[src/rtl/cpu_div_pkg.sv]
// rtl/cpu_div_pkg.sv - shared types and helpers for the multicycle divider
package cpu_div_pkg;

  localparam int DIV_ITERS = 32;

  typedef enum logic [2:0] {
    IDLE,
    SETUP,
    ITER,
    FIX,
    DONE
  } div_state_t;

  function automatic logic [31:0] neg32(input logic [31:0] v);
    return ~v + 32'd1;
  endfunction

endpackage

[src/rtl/div_step.sv]
// rtl/div_step.sv - one restoring-division step: shift in a dividend bit, trial-subtract
module div_step #(
  parameter int WIDTH = 32
) (
  input  logic [WIDTH-1:0] rem_i,
  input  logic             bit_i,
  input  logic [WIDTH-1:0] dvs_i,
  output logic [WIDTH-1:0] rem_o,
  output logic             q_o
);

  logic [WIDTH:0] shifted;
  logic [WIDTH:0] diff;

  assign shifted = {rem_i, bit_i};
  assign diff    = shifted - {1'b0, dvs_i};
  // Borrow out of the extra bit means the trial went negative: restore.
  assign q_o     = ~diff[WIDTH];
  assign rem_o   = q_o ? diff[WIDTH-1:0] : shifted[WIDTH-1:0];

endmodule

[src/rtl/div_unit.sv]
// rtl/div_unit.sv - multicycle restoring divider for DIV/DIVU, quotient to lo, remainder to hi
module div_unit
  import cpu_div_pkg::*;
#(
  parameter int WIDTH = 32,
  parameter int CNT_W = 5
) (
  input  logic             clock,
  input  logic             reset,
  input  logic             start,
  input  logic             is_signed,
  input  logic [WIDTH-1:0] dividend,
  input  logic [WIDTH-1:0] divisor,
  output logic             busy,
  output logic             done,
  output logic             div_zero,
  output logic [WIDTH-1:0] hi,
  output logic [WIDTH-1:0] lo,
  output logic [CNT_W-1:0] counter
);

  div_state_t       state_q, state_d;
  logic [WIDTH-1:0] a_q, a_d;
  logic [WIDTH-1:0] b_q, b_d;
  logic             sgn_q, sgn_d;
  logic [WIDTH-1:0] rem_q, rem_d;
  logic [WIDTH-1:0] quo_q, quo_d;
  logic             qneg_q, qneg_d;
  logic             rneg_q, rneg_d;
  logic             dz_q, dz_d;
  logic [WIDTH-1:0] hi_q, hi_d;
  logic [WIDTH-1:0] lo_q, lo_d;
  logic [CNT_W-1:0] cnt_q, cnt_d;

  logic [WIDTH-1:0] step_rem;
  logic             step_q;

  div_step #(.WIDTH(WIDTH)) u_step (
    .rem_i (rem_q),
    .bit_i (quo_q[WIDTH-1]),
    .dvs_i (b_q),
    .rem_o (step_rem),
    .q_o   (step_q)
  );

  always_ff @(posedge clock or negedge reset) begin
    if (!reset) begin
      state_q <= IDLE;
      a_q     <= '0;
      b_q     <= '0;
      sgn_q   <= 1'b0;
      rem_q   <= '0;
      quo_q   <= '0;
      qneg_q  <= 1'b0;
      rneg_q  <= 1'b0;
      dz_q    <= 1'b0;
      hi_q    <= '0;
      lo_q    <= '0;
      cnt_q   <= '0;
    end else begin
      state_q <= state_d;
      a_q     <= a_d;
      b_q     <= b_d;
      sgn_q   <= sgn_d;
      rem_q   <= rem_d;
      quo_q   <= quo_d;
      qneg_q  <= qneg_d;
      rneg_q  <= rneg_d;
      dz_q    <= dz_d;
      hi_q    <= hi_d;
      lo_q    <= lo_d;
      cnt_q   <= cnt_d;
    end
  end

  always_comb begin
    state_d = state_q;
    a_d     = a_q;
    b_d     = b_q;
    sgn_d   = sgn_q;
    rem_d   = rem_q;
    quo_d   = quo_q;
    qneg_d  = qneg_q;
    rneg_d  = rneg_q;
    dz_d    = dz_q;
    hi_d    = hi_q;
    lo_d    = lo_q;
    cnt_d   = cnt_q;

    unique case (state_q)
      IDLE: begin
        if (start) begin
          a_d     = dividend;
          b_d     = divisor;
          sgn_d   = is_signed;
          state_d = SETUP;
        end
      end
      SETUP: begin
        if (b_q == '0) begin
          dz_d    = 1'b1;
          state_d = DONE;
        end else begin
          // 0x80000000 negates to itself, which is already the correct unsigned magnitude.
          quo_d   = (sgn_q && a_q[WIDTH-1]) ? neg32(a_q) : a_q;
          b_d     = (sgn_q && b_q[WIDTH-1]) ? neg32(b_q) : b_q;
          qneg_d  = sgn_q && (a_q[WIDTH-1] ^ b_q[WIDTH-1]);
          rneg_d  = sgn_q && a_q[WIDTH-1];
          rem_d   = '0;
          cnt_d   = '0;
          state_d = ITER;
        end
      end
      ITER: begin
        rem_d = step_rem;
        quo_d = {quo_q[WIDTH-2:0], step_q};
        cnt_d = cnt_q + 1'b1;
        if (cnt_q == CNT_W'(DIV_ITERS - 1)) state_d = FIX;
      end
      FIX: begin
        lo_d    = qneg_q ? neg32(quo_q) : quo_q;
        hi_d    = rneg_q ? neg32(rem_q) : rem_q;
        state_d = DONE;
      end
      DONE: begin
        dz_d    = 1'b0;
        state_d = IDLE;
      end
      default: state_d = IDLE;
    endcase
  end

  assign busy     = (state_q != IDLE);
  assign done     = (state_q == DONE);
  assign div_zero = dz_q;
  assign hi       = hi_q;
  assign lo       = lo_q;
  assign counter  = cnt_q;

endmodule

[config.mk]
export PLATFORM = ihp-sg13g2
export DESIGN_NAME = div_unit
export DESIGN_NICKNAME = d
export VERILOG_FILES = /design/src/rtl/cpu_div_pkg.sv /design/src/rtl/div_step.sv /design/src/rtl/div_unit.sv
export SDC_FILE = /design/constraint.sdc
export NUM_CORES = 1
export LEC_CHECK = 0
export BUFFER_PORTS_ARGS = -buffer_cell sg13g2_buf_2
export CORE_UTILIZATION = 60
export DETAILED_ROUTE_END_ITERATION = 10
export PLACE_DENSITY_LB_ADDON = 0.15
export SLEW_MARGIN = 40
export SYNTH_ARGS = -nofsm -noshare
export SYNTH_HDL_FRONTEND = slang
export SYNTH_SLANG_ARGS = --single-unit
[constraint.sdc]
create_clock -name clock -period 2.5 [get_ports clock]
set_input_delay 0.75 -clock clock [delete_from_list [all_inputs] [get_ports clock]]
set_output_delay 0.75 -clock clock [all_outputs]
set_load 0.01 [all_outputs]
# Yosys cells after proc, flatten, opt, wreduce, memory -nomap -nowiden
# Index checks and enable logic that the tools add are counted.
dict set report word_totals {
  out_inout_bits 72
  in_bits 68
  elab_cells 70
  ff_bits 204
}
dict set report op_classes {
  n_addsub 6
  reduce_logical 15
  muxes 20
  n_eq_ne 10
  bitwise 7
}
# cell n
set ops {}
lappend ops {{$mux 32} 9}
lappend ops {{$pmux 32 s2} 3}
lappend ops {{$add 32x1->32 const B} 4}
lappend ops {{$not 32->32} 4}
lappend ops {{$sub 33x32->33} 1}
lappend ops {{$logic_not 32->1} 1}
lappend ops {{$pmux 3 s4} 1}
lappend ops {{$ne 2x2->1 const B} 5}
lappend ops {{$pmux 5 s2} 1}
lappend ops {{$reduce_and 2->1} 5}
lappend ops {{$mux 3} 3}
lappend ops {{$eq 3x2->1 const B} 2}
lappend ops {{$reduce_bool 2->1} 3}
lappend ops {{$add 5x1->5 const B} 1}
lappend ops {{$eq 5x5->1 const B} 1}
lappend ops {{$mux 5} 1}
lappend ops {{$reduce_and 4->1} 1}
lappend ops {{$eq 3x1->1 const B} 1}
lappend ops {{$eq 3x3->1 const B} 1}
lappend ops {{$logic_and 1x1->1} 3}
lappend ops {{$logic_not 3->1} 1}
lappend ops {{$reduce_bool 3->1} 1}
lappend ops {{$not 1->1} 2}
lappend ops {{$pmux 1 s2} 1}
lappend ops {{2 further kinds} 2}

# Logic depth before layout (Yosys ltp)
# Gate-level depths: netlist of the first run.
dict set report depth {
  ltp_word 5
  depth_mapped 20
  depth_no_buf 13
}

# Modules after synthesis
# Synthesis of the first run repeated with hierarchy kept, for this count alone.
dict set report hier_totals {
  cells_unflattened 1979
  hier_area_um2 27713.3
}
# mod n_inst seq_area_each_um2 area_each_um2 cells_per_inst
set modules_own_cells {}
lappend modules_own_cells {div_unit 1 9993.7 19197.1 1130}
lappend modules_own_cells {div_step 1 0.0 8516.2 849}

# Least setup slack after synthesis of the first run
# No wires, ideal clock.
dict set report synth_path {
  path_type {reg2reg}
  startpoint {reg quo_q[0]}
  endpoint {reg lo_q[31] (netlist: lo[31])}
  stages_incl_launch_ff 16
  required_time_ns 2.372
  path_buffers 2
  path_slack_ns 0.241
  synth_period_minus_slack_ns 2.259
  arrival_time_ns 2.131
  path_cell_list {dfrbpq_1 buf_8 or3_2 nor4_2 nand4_1 or3_1 buf_4 nor4_2 nand3b_1 or4_2 nor3_2 nand3_1 nor3_2 a21oi_2 xnor2_1 o21ai_1}
}
dict set report synth_between {
  elab_chain_cells 3
}
# element line_no
set synth_lines {}
lappend synth_lines {{start, declared} div_unit.sv:27} ;# logic [WIDTH-1:0] quo_q, quo_d;
lappend synth_lines {{start signal, assigned} div_unit.sv:66} ;# quo_q <= quo_d;
lappend synth_lines {{$not 32->32} cpu_div_pkg.sv:15} ;# return ~v + 32'd1;
lappend synth_lines {{$add 32x1->32} cpu_div_pkg.sv:15}
lappend synth_lines {{$mux 32} div_unit.sv:121} ;# lo_d = qneg_q ? neg32(quo_q) : quo_q;
lappend synth_lines {{end signal, assigned} div_unit.sv:71} ;# lo_q <= lo_d;
lappend synth_lines {{end, declared} div_unit.sv:32} ;# logic [WIDTH-1:0] lo_q, lo_d;
# No other way between the ends.
# A chain may end at the register's enable or synchronous reset.

# Worst setup path in the final report of the first run
dict set report layout_path {
  startpoint {reg quo_q[0]}
  endpoint {reg lo_q[30] (netlist: lo[30])}
}
# Same word-level chain as after synthesis.

==> results.yml, run 1 <==
die:
  dieArea_mm2: 0.05403
  tap_cells: 0
  die_h_um: 232.4
  core_area_mm2: 0.03794
  initial_core_util: 0.6165
  num_io_pins: 140
  rows: 51
  die_w_um: 232.4
clocking:
  clkTransAtPathRegs_ps: 30
  cts_hold_buf: 0
  cts_buffer_depth: 3
  cts-buffers-inserted: 31
  htree_num_levels: 2
  clock_latency_ps: 310
  cts_tree: "built"
  cts_sinks: 204
  ctsRootBufferMaster: "buf_8"
yosys:
  ys_warn_count: 1
  synth_top_area_cell: "dfrbpq_1"
  postSynthAreaPerCell_um2: 14.78
  synth_ff_type: "dfrbpq_1"
  netlist_instances: 1582
  ys_seq_area_frac: 0.4273
  synth_nets: 1650
  netlist-cell-type-count: 40
  synth.ff_latch_count: 204
  synth_area_leaders: "dfrbpq_1 (43%), o21ai_1 (8.1%), nand2_1 (6.0%), xnor2_1 (4.7%), buf_1 (3.6%)"
  synth_top_cell_area_share: 0.4273
  syn-cell-area_mm2: 0.02339
run_status:
  status: "completed"
finish:
  fin_area_mm2: 0.02696
  antenna_cells: 0
  layout-drive-gt1-share: 0.1419
  nets: 1927
  fillCellCount: 1806
  area_growth_pct: 15.25
sta:
  tightest_slew_ps: 433.9
  hold_violations: 0
  timing.fmax_mhz: 405.6
  slew_violations: 0
  drv_fanout: 0
  relSlewSlack: 0.8270
  finalSetupTns_ps: 0
  min_period_ps: 2466
  clock_skew_ps: 10.50
  rsz0062_at_grt: "yes"
  min_period_over_period: 0.9862
  finalSetupViolations: 0
detailed_routing:
  drtAntennaViolNets: 0
  metal2Wirelength_um: 21580
  detail_route.wirelength_um: 50180
  drtIter0Drc: 701
  wl_per_cell_um: 26.98
  dr_wl_metal3_um: 27020
  viasPerCell: 6.291
  first_pass_iters: 5
  vias: 11702
  drc: 0
  dr_wl_metal4_um: 1440
min_path:
  min_to: "lo[14]$_DFFE_PN0P_"
  hold_class: "reg -> reg"
  hold_depth: 2
  min_from: "lo[14]$_DFFE_PN0P_"
placement:
  dp_hpwl_um: 40300
  gp_congestion: 0.5292
  portBuffers: 139
  placed_cell_area_mm2: 0.02512
worst_setup_path:
  worst-r2r-cell-count: 14
  timing.rr.start: "quo_q[0]$_DFFE_PN0P_"
  critPathRequiredTime_ps: 2670
  r2r_end: "lo[30]$_DFFE_PN0P_"
  cp-end-kind: "flip-flop"
  arrival_ps: 2640
  critPathMaxFanout: 4
  crit_path_start_kind: "flip-flop"
  critPathKind: "reg -> reg"
  r2r_setup_slack_ps: 30
global_route:
  antenna_found_initial: 0
  grt_max_degree: 9
  grt_pass1_wl_um: 75750
  grt_usage: 0.1171
  first_global_vias: 11771
  overflow: 0
power_and_ir_drop:
  power_density_mw_per_mm2: 590.5
  ir_worst_vdd_uv: 9493
  p_leak_uw: 0.8535
flow_run:
  maxCapViolations: 0
-- area by class of cell --
cell class	count	area, um2	share of cell area
clock buffers	33	1388	0.05149
clock inverters	1	10.89	0.0004039
inverters	68	377.4	0.01400
multi-input cells	1154	11870	0.4402
flip-flops and latches	204	10020	0.3717
repair buffers	400	3295	0.1222
-- sequential cells by signal, indices dropped and copies added (netlist names) --
name / cells
hi: 32
div_zero: 1
sgn_q: 1
state_q: 3
lo: 32
quo_q: 32
counter: 5
b_q: 32
qneg_q: 1
rem_q: 32
a_q: 32
rneg_q: 1
-- worst max-delay path by stage --
| stage | startpoint | to | slack [ps] |
|---|---|---|---|
| global route | quo_q[0]$_DFFE_PN0P_ | lo[30]$_DFFE_PN0P_ | -90 |
| finish | quo_q[0]$_DFFE_PN0P_ | lo[30]$_DFFE_PN0P_ | 30 |
| floorplan | quo_q[0]$_DFFE_PN0P_ | lo[31]$_DFFE_PN0P_ | 240 |
| CTS | quo_q[1]$_DFFE_PN0P_ | lo[31]$_DFFE_PN0P_ | 7 |
| detailed placement | b_q[12]$_DFFE_PN0P_ | rem_q[25]$_DFFE_PN0P_ | -20 |
| global placement | rem_q[11]$_DFFE_PN0P_ | rem_q[27]$_DFFE_PN0P_ | 50 |
-- layer usage --
metal | global-route usage | vias to the layer above | part of all wire
Metal1 | - | 6102 | -
Metal4 | 0.0002414 | 20 | 0.029
Metal5 | 0.00006391 | - | 0.0027
Metal3 | 0.2338 | 314 | 0.54
Metal2 | 0.2321 | 5266 | 0.43
-- cell usage after synthesis (14+ instances only) --
library cell  instances
nand3_1              67
mux2_1               39
xor2_1               53
inv_1                67
nor2_1               99
nand2_1             193
a221oi_1             16
nand2b_1             39
nor3_1               44
a21oi_1              65
buf_1               116
xnor2_1              75
a22oi_1              59
nand4_1              14
dfrbpq_1            204
nor2b_1              35
or4_1                33
buf_2                28
and2_1               26
or2_1                17
o21ai_1             208
-- cell families (layout without fill, tap and decap cells) --
kind of cell | count (synthesis) | count (layout) | synth area share
AND/OR/NAND/NOR | 623 | 623 | 0.2386
flip-flops | 204 | 204 | 0.4273
multiplexers | 41 | 41 | 0.03196
AO/OA/AOI/OAI | 362 | 362 | 0.1509
XOR/XNOR | 128 | 128 | 0.07944
buffers and inverters | 224 | 502 | 0.07176
-- cell usage in the layout (no fill, tap or decap), drive strengths merged, types with 39 or more instances in the layout --
master and n:
buf 433, o21ai 208, dfrbpq 204, nand2 194
nor2 101, xnor2 75, inv 69, nand3 67
a21oi 66, a22oi 59, xor2 53, nor3 47
mux2 41, nand2b 39
-- through the flow --
stage / instances / hold WS [ps] / util / power (uW) / setup WS (ps)
floorplan: 1582 / 273.1 / - / 11050 / 240.5
global placement: 1795 / 270.9 / 0.6621 / 12780 / 46.92
detailed placement: 1795 / 275.0 / 0.6621 / 12980 / -21.10
CTS: 1829 / 282.2 / 0.6991 / 15710 / 6.511
global route: 1860 / 290.9 / 0.7105 / 16780 / -90.66
finish: 1860 / 277.0 / 0.7105 / 15920 / 34.42
-- timing repair --
item	CTS	global route
resized for setup	1	48
setup endpoints to repair	12	62
pin swaps	1	38
setup buffers	0	31
-- worst max-delay path, stage by stage (launching register included) --
cell      delay, ps
dfrbpq_2        190
or3_2           200
nor4_2          170
nand4_1         210
or3_1           210
nor4_2          180
nand3b_1        120
or4_2           260
nor3_2          110
nand3_1         160
nor3_2          160
buf_1           110
nor2_1           40
xnor2_1         120
o21ai_1          90
-- where the power goes --
group | total (uW) | switching (uW) | internal (uW)
Combinational | 5970 | 3470 | 2500
Clock | 2720 | 952 | 1770
Sequential | 7230 | 877 | 6350
Power figures use the tool's default switching activity.
==> run 2, diff against run 1 <==
==> constraint.sdc (replaced) <==
create_clock -name clock -period 2.5 [get_ports clock]
set_input_delay 0.375 -clock clock [delete_from_list [all_inputs] [get_ports clock]]
set_output_delay 0.375 -clock clock [all_outputs]
set_load 0.01 [all_outputs]
==> run 2 against run 1 <==
Via count increased by 3.3%. Register-to-register slack worse by 60 ps. Critical path depth rose by 14. Clock-buffer cell count stayed put. Critical endpoint is now lo[7]$_DFFE_PN0P_. Fmax down 2.2%. Wire length rose by 4.0%. Non-clock buffer count is 61 higher. Hold slack worse by 13 ps. The flow now finishes with violations (setup timing). Die area unchanged. Power increased by 1.1%. Combinational power rose by 3%. Sequential cell count unchanged.
==> results.yml, run 2 (same netlist as run 1, synthesis figures left out) <==
die:
  die_h_um: 232.4
  rows: 51
  core_area_mm2: 0.03794
  dieArea_mm2: 0.05403
  die_w_um: 232.4
  num_io_pins: 140
  tap_cells: 0
  initial_core_util: 0.6165
clocking:
  cts_hold_buf: 0
  cts-buffers-inserted: 31
  htree_num_levels: 2
  ctsRootBufferMaster: "buf_8"
  cts_tree: "built"
  cts_buffer_depth: 3
  clock_latency_ps: 310
  cts_sinks: 204
  clkTransAtPathRegs_ps: 30
detailed_routing:
  drc: 0
  detail_route.wirelength_um: 52190
  dr_wl_metal4_um: 1764
  drtIter0Drc: 659
  drtAntennaViolNets: 0
  metal2Wirelength_um: 22890
  vias: 12092
  viasPerCell: 6.295
  dr_wl_metal3_um: 27510
  first_pass_iters: 5
  wl_per_cell_um: 27.17
worst_setup_path:
  arrival_ps: 2700
  cp-end-kind: "flip-flop"
  critPathMaxFanout: 4
  crit_path_start_kind: "flip-flop"
  cp_slowest_stage_delay_ps: 200
  cp_common_cell: "buf_1"
  worst-r2r-cell-count: 28
  critPathRequiredTime_ps: 2680
  critPathKind: "reg -> reg"
  critPathSlowestCell: "dfrbpq_2"
sta:
  hold_violations: 0
  min_period_over_period: 1.009
  clock_skew_ps: 16.22
  setup_slack_ps: -22.15
  slew_violations: 0
  drv_fanout: 0
  min_period_ps: 2522
  rsz0062_at_grt: "yes"
  relSlewSlack: 0.8085
  tightest_slew_ps: 480.1
  timing.fmax_mhz: 396.5
  finalSetupViolations: 2
global_route:
  overflow: 0
  grt_usage: 0.1202
  first_global_vias: 11920
  antenna_found_initial: 0
  grt_max_degree: 9
  grt_pass1_wl_um: 77900
placement:
  dpl_worst_slack_ps: -141.2
  gp_congestion: 0.5321
  dp_hpwl_um: 40160
  portBuffers: 139
finish:
  layout-drive-gt1-share: 0.1369
  area_growth_pct: 17.49
  final_cell_mix: "buf_1 (289), o21ai_1 (208), dfrbpq_1 (194), nand2_1 (192), buf_2 (160)"
  nets: 1988
  seq_area_mm2: 0.01001
  fillCellCount: 1715
  antenna_cells: 0
  multiInputGateArea_mm2: 0.01188
  final_common_cell: "buf_1"
  post-route-util: 0.7243
power_and_ir_drop:
  ir_worst_vdd_uv: 13510
  power_density_mw_per_mm2: 585.7
  p_leak_uw: 0.8405
flow_run:
  maxCapViolations: 0
min_path:
  hold_class: "in -> reg"
  hold_depth: 2
run_status:
  status: "finished with violations"
  violations: "setup timing"
==> run 2: cell types whose count changed in the layout (fill, tap and decap cells not counted), sizes merged <==
cell	delta
buf	+61
==> run 2: worst max-delay path, delay by kind of cell, from the launching register on <==
kind	cells	cell delay (ps)
simple gates	2	320
buf+inv	23	1550
flops	1	200
compound gates	2	190
xor+xnor	1	140
==> run 2: path summary, 6_finish.rpt <==
kind                                 startpoint                     to  slack [ps]
max in group asynchronous                 reset  rem_q[22]$_DFFE_PN0P_        1350
min reg2reg                   hi[1]$_DFFE_PN0P_      hi[1]$_DFFE_PN0P_         280
min                                 dividend[5]     a_q[5]$_DFFE_PN0P_         260
max reg2reg                quo_q[4]$_DFFE_PN0P_      lo[7]$_DFFE_PN0P_         -20
max                        quo_q[4]$_DFFE_PN0P_      lo[7]$_DFFE_PN0P_         -20
min in group asynchronous                 reset      hi[5]$_DFFE_PN0P_         390
==> run 2: area by class of cell <==
| type | count | share of cell area |
|---|---|---|
| clock buffer | 33 | 0.05051 |
| timing repair buffer | 461 | 0.1389 |
| multi-input combinational | 1154 | 0.4321 |
| inverter | 68 | 0.01373 |
| clock inverter | 1 | 0.0003961 |
| sequential | 204 | 0.3643 |
==> run 2: through the flow <==
stage	setup TNS, ps	hold WS, ps	std cells	instance area [um2]	total power, uW
final	-38.62	264.1	1921	27480	16100
after global routing	-2475	223.9	1921	27480	16960
after CTS	0	236.6	1838	26690	15740
after detailed placement	-723.4	274.8	1795	25140	12960
after global placement	0	270.8	1794	25130	12770
after floorplan	0	273.1	1582	23390	11050
==> run 2: metal layers <==
| metal | track usage | up-vias | share of wire |
|---|---|---|---|
| Metal3 | 0.2332 | 341 | 0.53 |
| Metal1 | - | 6226 | - |
| Metal2 | 0.2463 | 5523 | 0.44 |
| Metal5 | 0 | - | 0.00042 |
| Metal4 | 0.0006438 | 2 | 0.034 |
==> run 2: power by group <==
| part | switching, uW | total, uW | internal (uW) |
|---|---|---|---|
| clock | 955 | 2720 | 1770 |
| sequential | 902 | 7250 | 6350 |
| combinational | 3560 | 6130 | 2570 |
==> run 2: repair_timing <==
item	4_1_cts	5_1_grt
hold endpoints to repair	0	0
setup buffers	9	83
resized for setup	11	40
gates cloned	0	0
pin swaps	10	42
setup endpoints to repair	12	72
==> run 3, diff against run 2 <==
Settings changed: CORE_MARGIN from default to 18, GPL_TIMING_DRIVEN from default to 0, MAX_ROUTING_LAYER from default to Metal4.
==> run 3 against run 2 <==
The run still ends with setup timing unresolved. First-iteration DRC count grew 72%. Design area is 5.5% higher. Non-clock buffer count grew 91. Global-route usage is 6.6 points higher. Utilization is 4.0 points higher.
==> results.yml, run 3 (same netlist as run 1, synthesis figures left out) <==
placement:
  gp_congestion: 0.6518
  dp_hpwl_um: 44650
  portBuffers: 139
sta:
  rsz0062_at_grt: "yes"
  slew_violations: 0
  hold_violations: 0
  finalSetupTns_ps: -3407
  timing.fmax_mhz: 374.8
  min_period_over_period: 1.067
  min_period_ps: 2668
  relSlewSlack: 0.8807
  drv_fanout: 0
  setup_slack_ps: -168.4
  finalSetupViolations: 32
  tightest_slew_ps: 299.1
  clock_skew_ps: 20.06
global_route:
  overflow: 0
  antenna_found_initial: 0
  gr-usage-metal2: 0.2977
  grt_usage: 0.1859
  grt_max_degree: 9
  first_global_vias: 12337
  grt_busiest_layer: "Metal2"
  grt_pass1_wl_um: 85900
  metal3_usage: 0.2387
  use_metal4: 0.006554
finish:
  layout-drive-gt1-share: 0.1680
  antenna_cells: 0
  area_growth_pct: 23.98
  seq_area_mm2: 0.01003
  final_cell_mix: "buf_1 (344), o21ai_1 (208), dfrbpq_1 (184), nand2_1 (180), buf_2 (161)"
  post-route-util: 0.7643
  final_common_cell: "buf_1"
  fillCellCount: 1618
  multiInputGateArea_mm2: 0.01198
  nets: 2079
detailed_routing:
  first_pass_iters: 5
  wl_per_cell_um: 30.10
  drtIter0Drc: 1131
  viasPerCell: 6.597
  drtAntennaViolNets: 0
  detail_route.wirelength_um: 60560
  vias: 13273
  drc: 0
worst_setup_path:
  crit_path_start_kind: "flip-flop"
  cp_slowest_stage_delay_ps: 220
  timing.rr.start: "b_q[10]$_DFFE_PN0P_"
  critPathSlowestCell: "a221oi_1"
  cp-end-kind: "flip-flop"
  r2r_end: "rem_q[19]$_DFFE_PN0P_"
  cp_common_cell: "buf_16"
  critPathRequiredTime_ps: 2680
  crit_family: "simple AND/OR/NAND/NOR gates"
  r2r_setup_slack_ps: -170
  critical_path.startpoint: "b_q[10]$_DFFE_PN0P_"
  path_cells: "buf_8 -> buf_16 -> nor2b_2 -> nor4_2 -> and4_1 -> and3_1 -> a221oi_1 -> buf_2 -> a21oi_2 -> nor4_2 -> nor4_2 -> o21ai_1 -> a221oi_1 -> xnor2_1 -> buf_4 -> buf_8 -> buf_16 -> buf_16 -> buf_16 -> nand2_1 -> nand3_1"
  arrival_ps: 2850
  critPathKind: "reg -> reg"
  critPathMaxFanout: 8
  cp_num_buf_inv: 8
  worst-r2r-cell-count: 21
clocking:
  ctsRootBufferMaster: "buf_8"
  clkTransAtPathRegs_ps: 30
  cts_sinks: 204
  htree_num_levels: 2
  cts_buffer_depth: 3
  cts_tree: "built"
  cts-buffers-inserted: 31
  clock_latency_ps: 320
min_path:
  min_to: "a_q[7]$_DFFE_PN0P_"
  hold_class: "in -> reg"
  hold_depth: 2
  min_from: "dividend[7]"
die:
  die_w_um: 233.4
  core_area_mm2: 0.03794
  tap_cells: 0
  initial_core_util: 0.6165
  num_io_pins: 140
  rows: 51
  die_h_um: 233.4
  dieArea_mm2: 0.05449
run_status:
  violations: "setup timing"
  status: "finished with violations"
power_and_ir_drop:
  p_leak_uw: 0.7766
  power_density_mw_per_mm2: 585.9
  ir_worst_vdd_uv: 12380
flow_run:
  maxCapViolations: 0
[run 3: cell types whose count changed in the layout (fill, tap and decap cells not counted), moves of 3 or more]
cell      delta
a21oi_1      -3
a21oi_2      +3
buf_1       +55
buf_16      +10
buf_4        +7
buf_8       +18
dfrbpq_1    -10
dfrbpq_2    +10
nand2_1     -12
nand2_2     +12
nor2_1       -6
nor2_2       +6
nor2b_1      -4
nor2b_2      +4
[run 3: what timing repair did]
item	4_1_cts	5_1_grt
hold buffers	0	0
pin swaps	21	75
gates resized for setup	75	109
setup endpoints to repair	74	76
setup buffers	24	139
[run 3: area by class of cell]
type / instances / share of cell area
Sequential cell: 204 / 0.3459
Clock buffer: 33 / 0.04787
Multi-Input combinational cell: 1154 / 0.4132
Clock inverter: 1 / 0.0003754
Buffer: 134 / 0.04611
Inverter: 68 / 0.01314
Timing Repair Buffer: 418 / 0.1334
[run 3: routing by layer]
metal,part of all wire,wire length [um],vias to the layer above
Metal3,0.49,29390,716
Metal2,0.44,26620,6130
Metal5,0,0,-
Metal1,-,-,6427
Metal4,0.075,4547,0
[run 3: worst max path at each step]
| stage | to | slack [ps] | cells past startpoint |
|---|---|---|---|
| 3_3_place_gp | lo[6]$_DFFE_PN0P_ | -610 | 1 |
| 4_1_cts | rem_q[1]$_DFFE_PN0P_ | -160 | 20 |
| 6_report | rem_q[19]$_DFFE_PN0P_ | -170 | 21 |
| 3_5_place_dp | rem_q[1]$_DFFE_PN0P_ | -840 | 20 |
| 2_1_floorplan | lo[31]$_DFFE_PN0P_ | 240 | 15 |
| 5_1_grt | rem_q[19]$_DFFE_PN0P_ | -280 | 21 |
[run 3: power breakdown]
part           switching [uW]  internal, uW  total, uW
clock                    1000          1770       2770
sequential                693          6350       7050
combinational            4120          3050       7170
[run 3: through the flow]
stage	area, um2	hold WS, ps	setup WS, ps	instances	total power, uW
2_1_floorplan	23390	273.1	240.5	1582	11050
3_3_place_gp	24650	271.8	-607.1	1721	12760
3_5_place_dp	25530	275.0	-840.4	1842	13240
4_1_cts	27420	245.7	-158.6	1895	16180
5_1_grt	29000	231.2	-283.9	2012	17810
6_report	29000	260.0	-168.4	2012	16990
[run 3: worst reg2reg max path, stage delays in order (launching register included)]
cell and delay [ps]:
dfrbpq_1 180, buf_8 80, buf_16 70, nor2b_2 100, nor4_2 170, and4_1 200, and3_1 130, a221oi_1 70
buf_2 110, a21oi_2 130, nor4_2 70, nor4_2 180, o21ai_1 100, a221oi_1 220, xnor2_1 150, buf_4 150
buf_8 90, buf_16 80, buf_16 70, buf_16 70, nand2_1 60, nand3_1 60
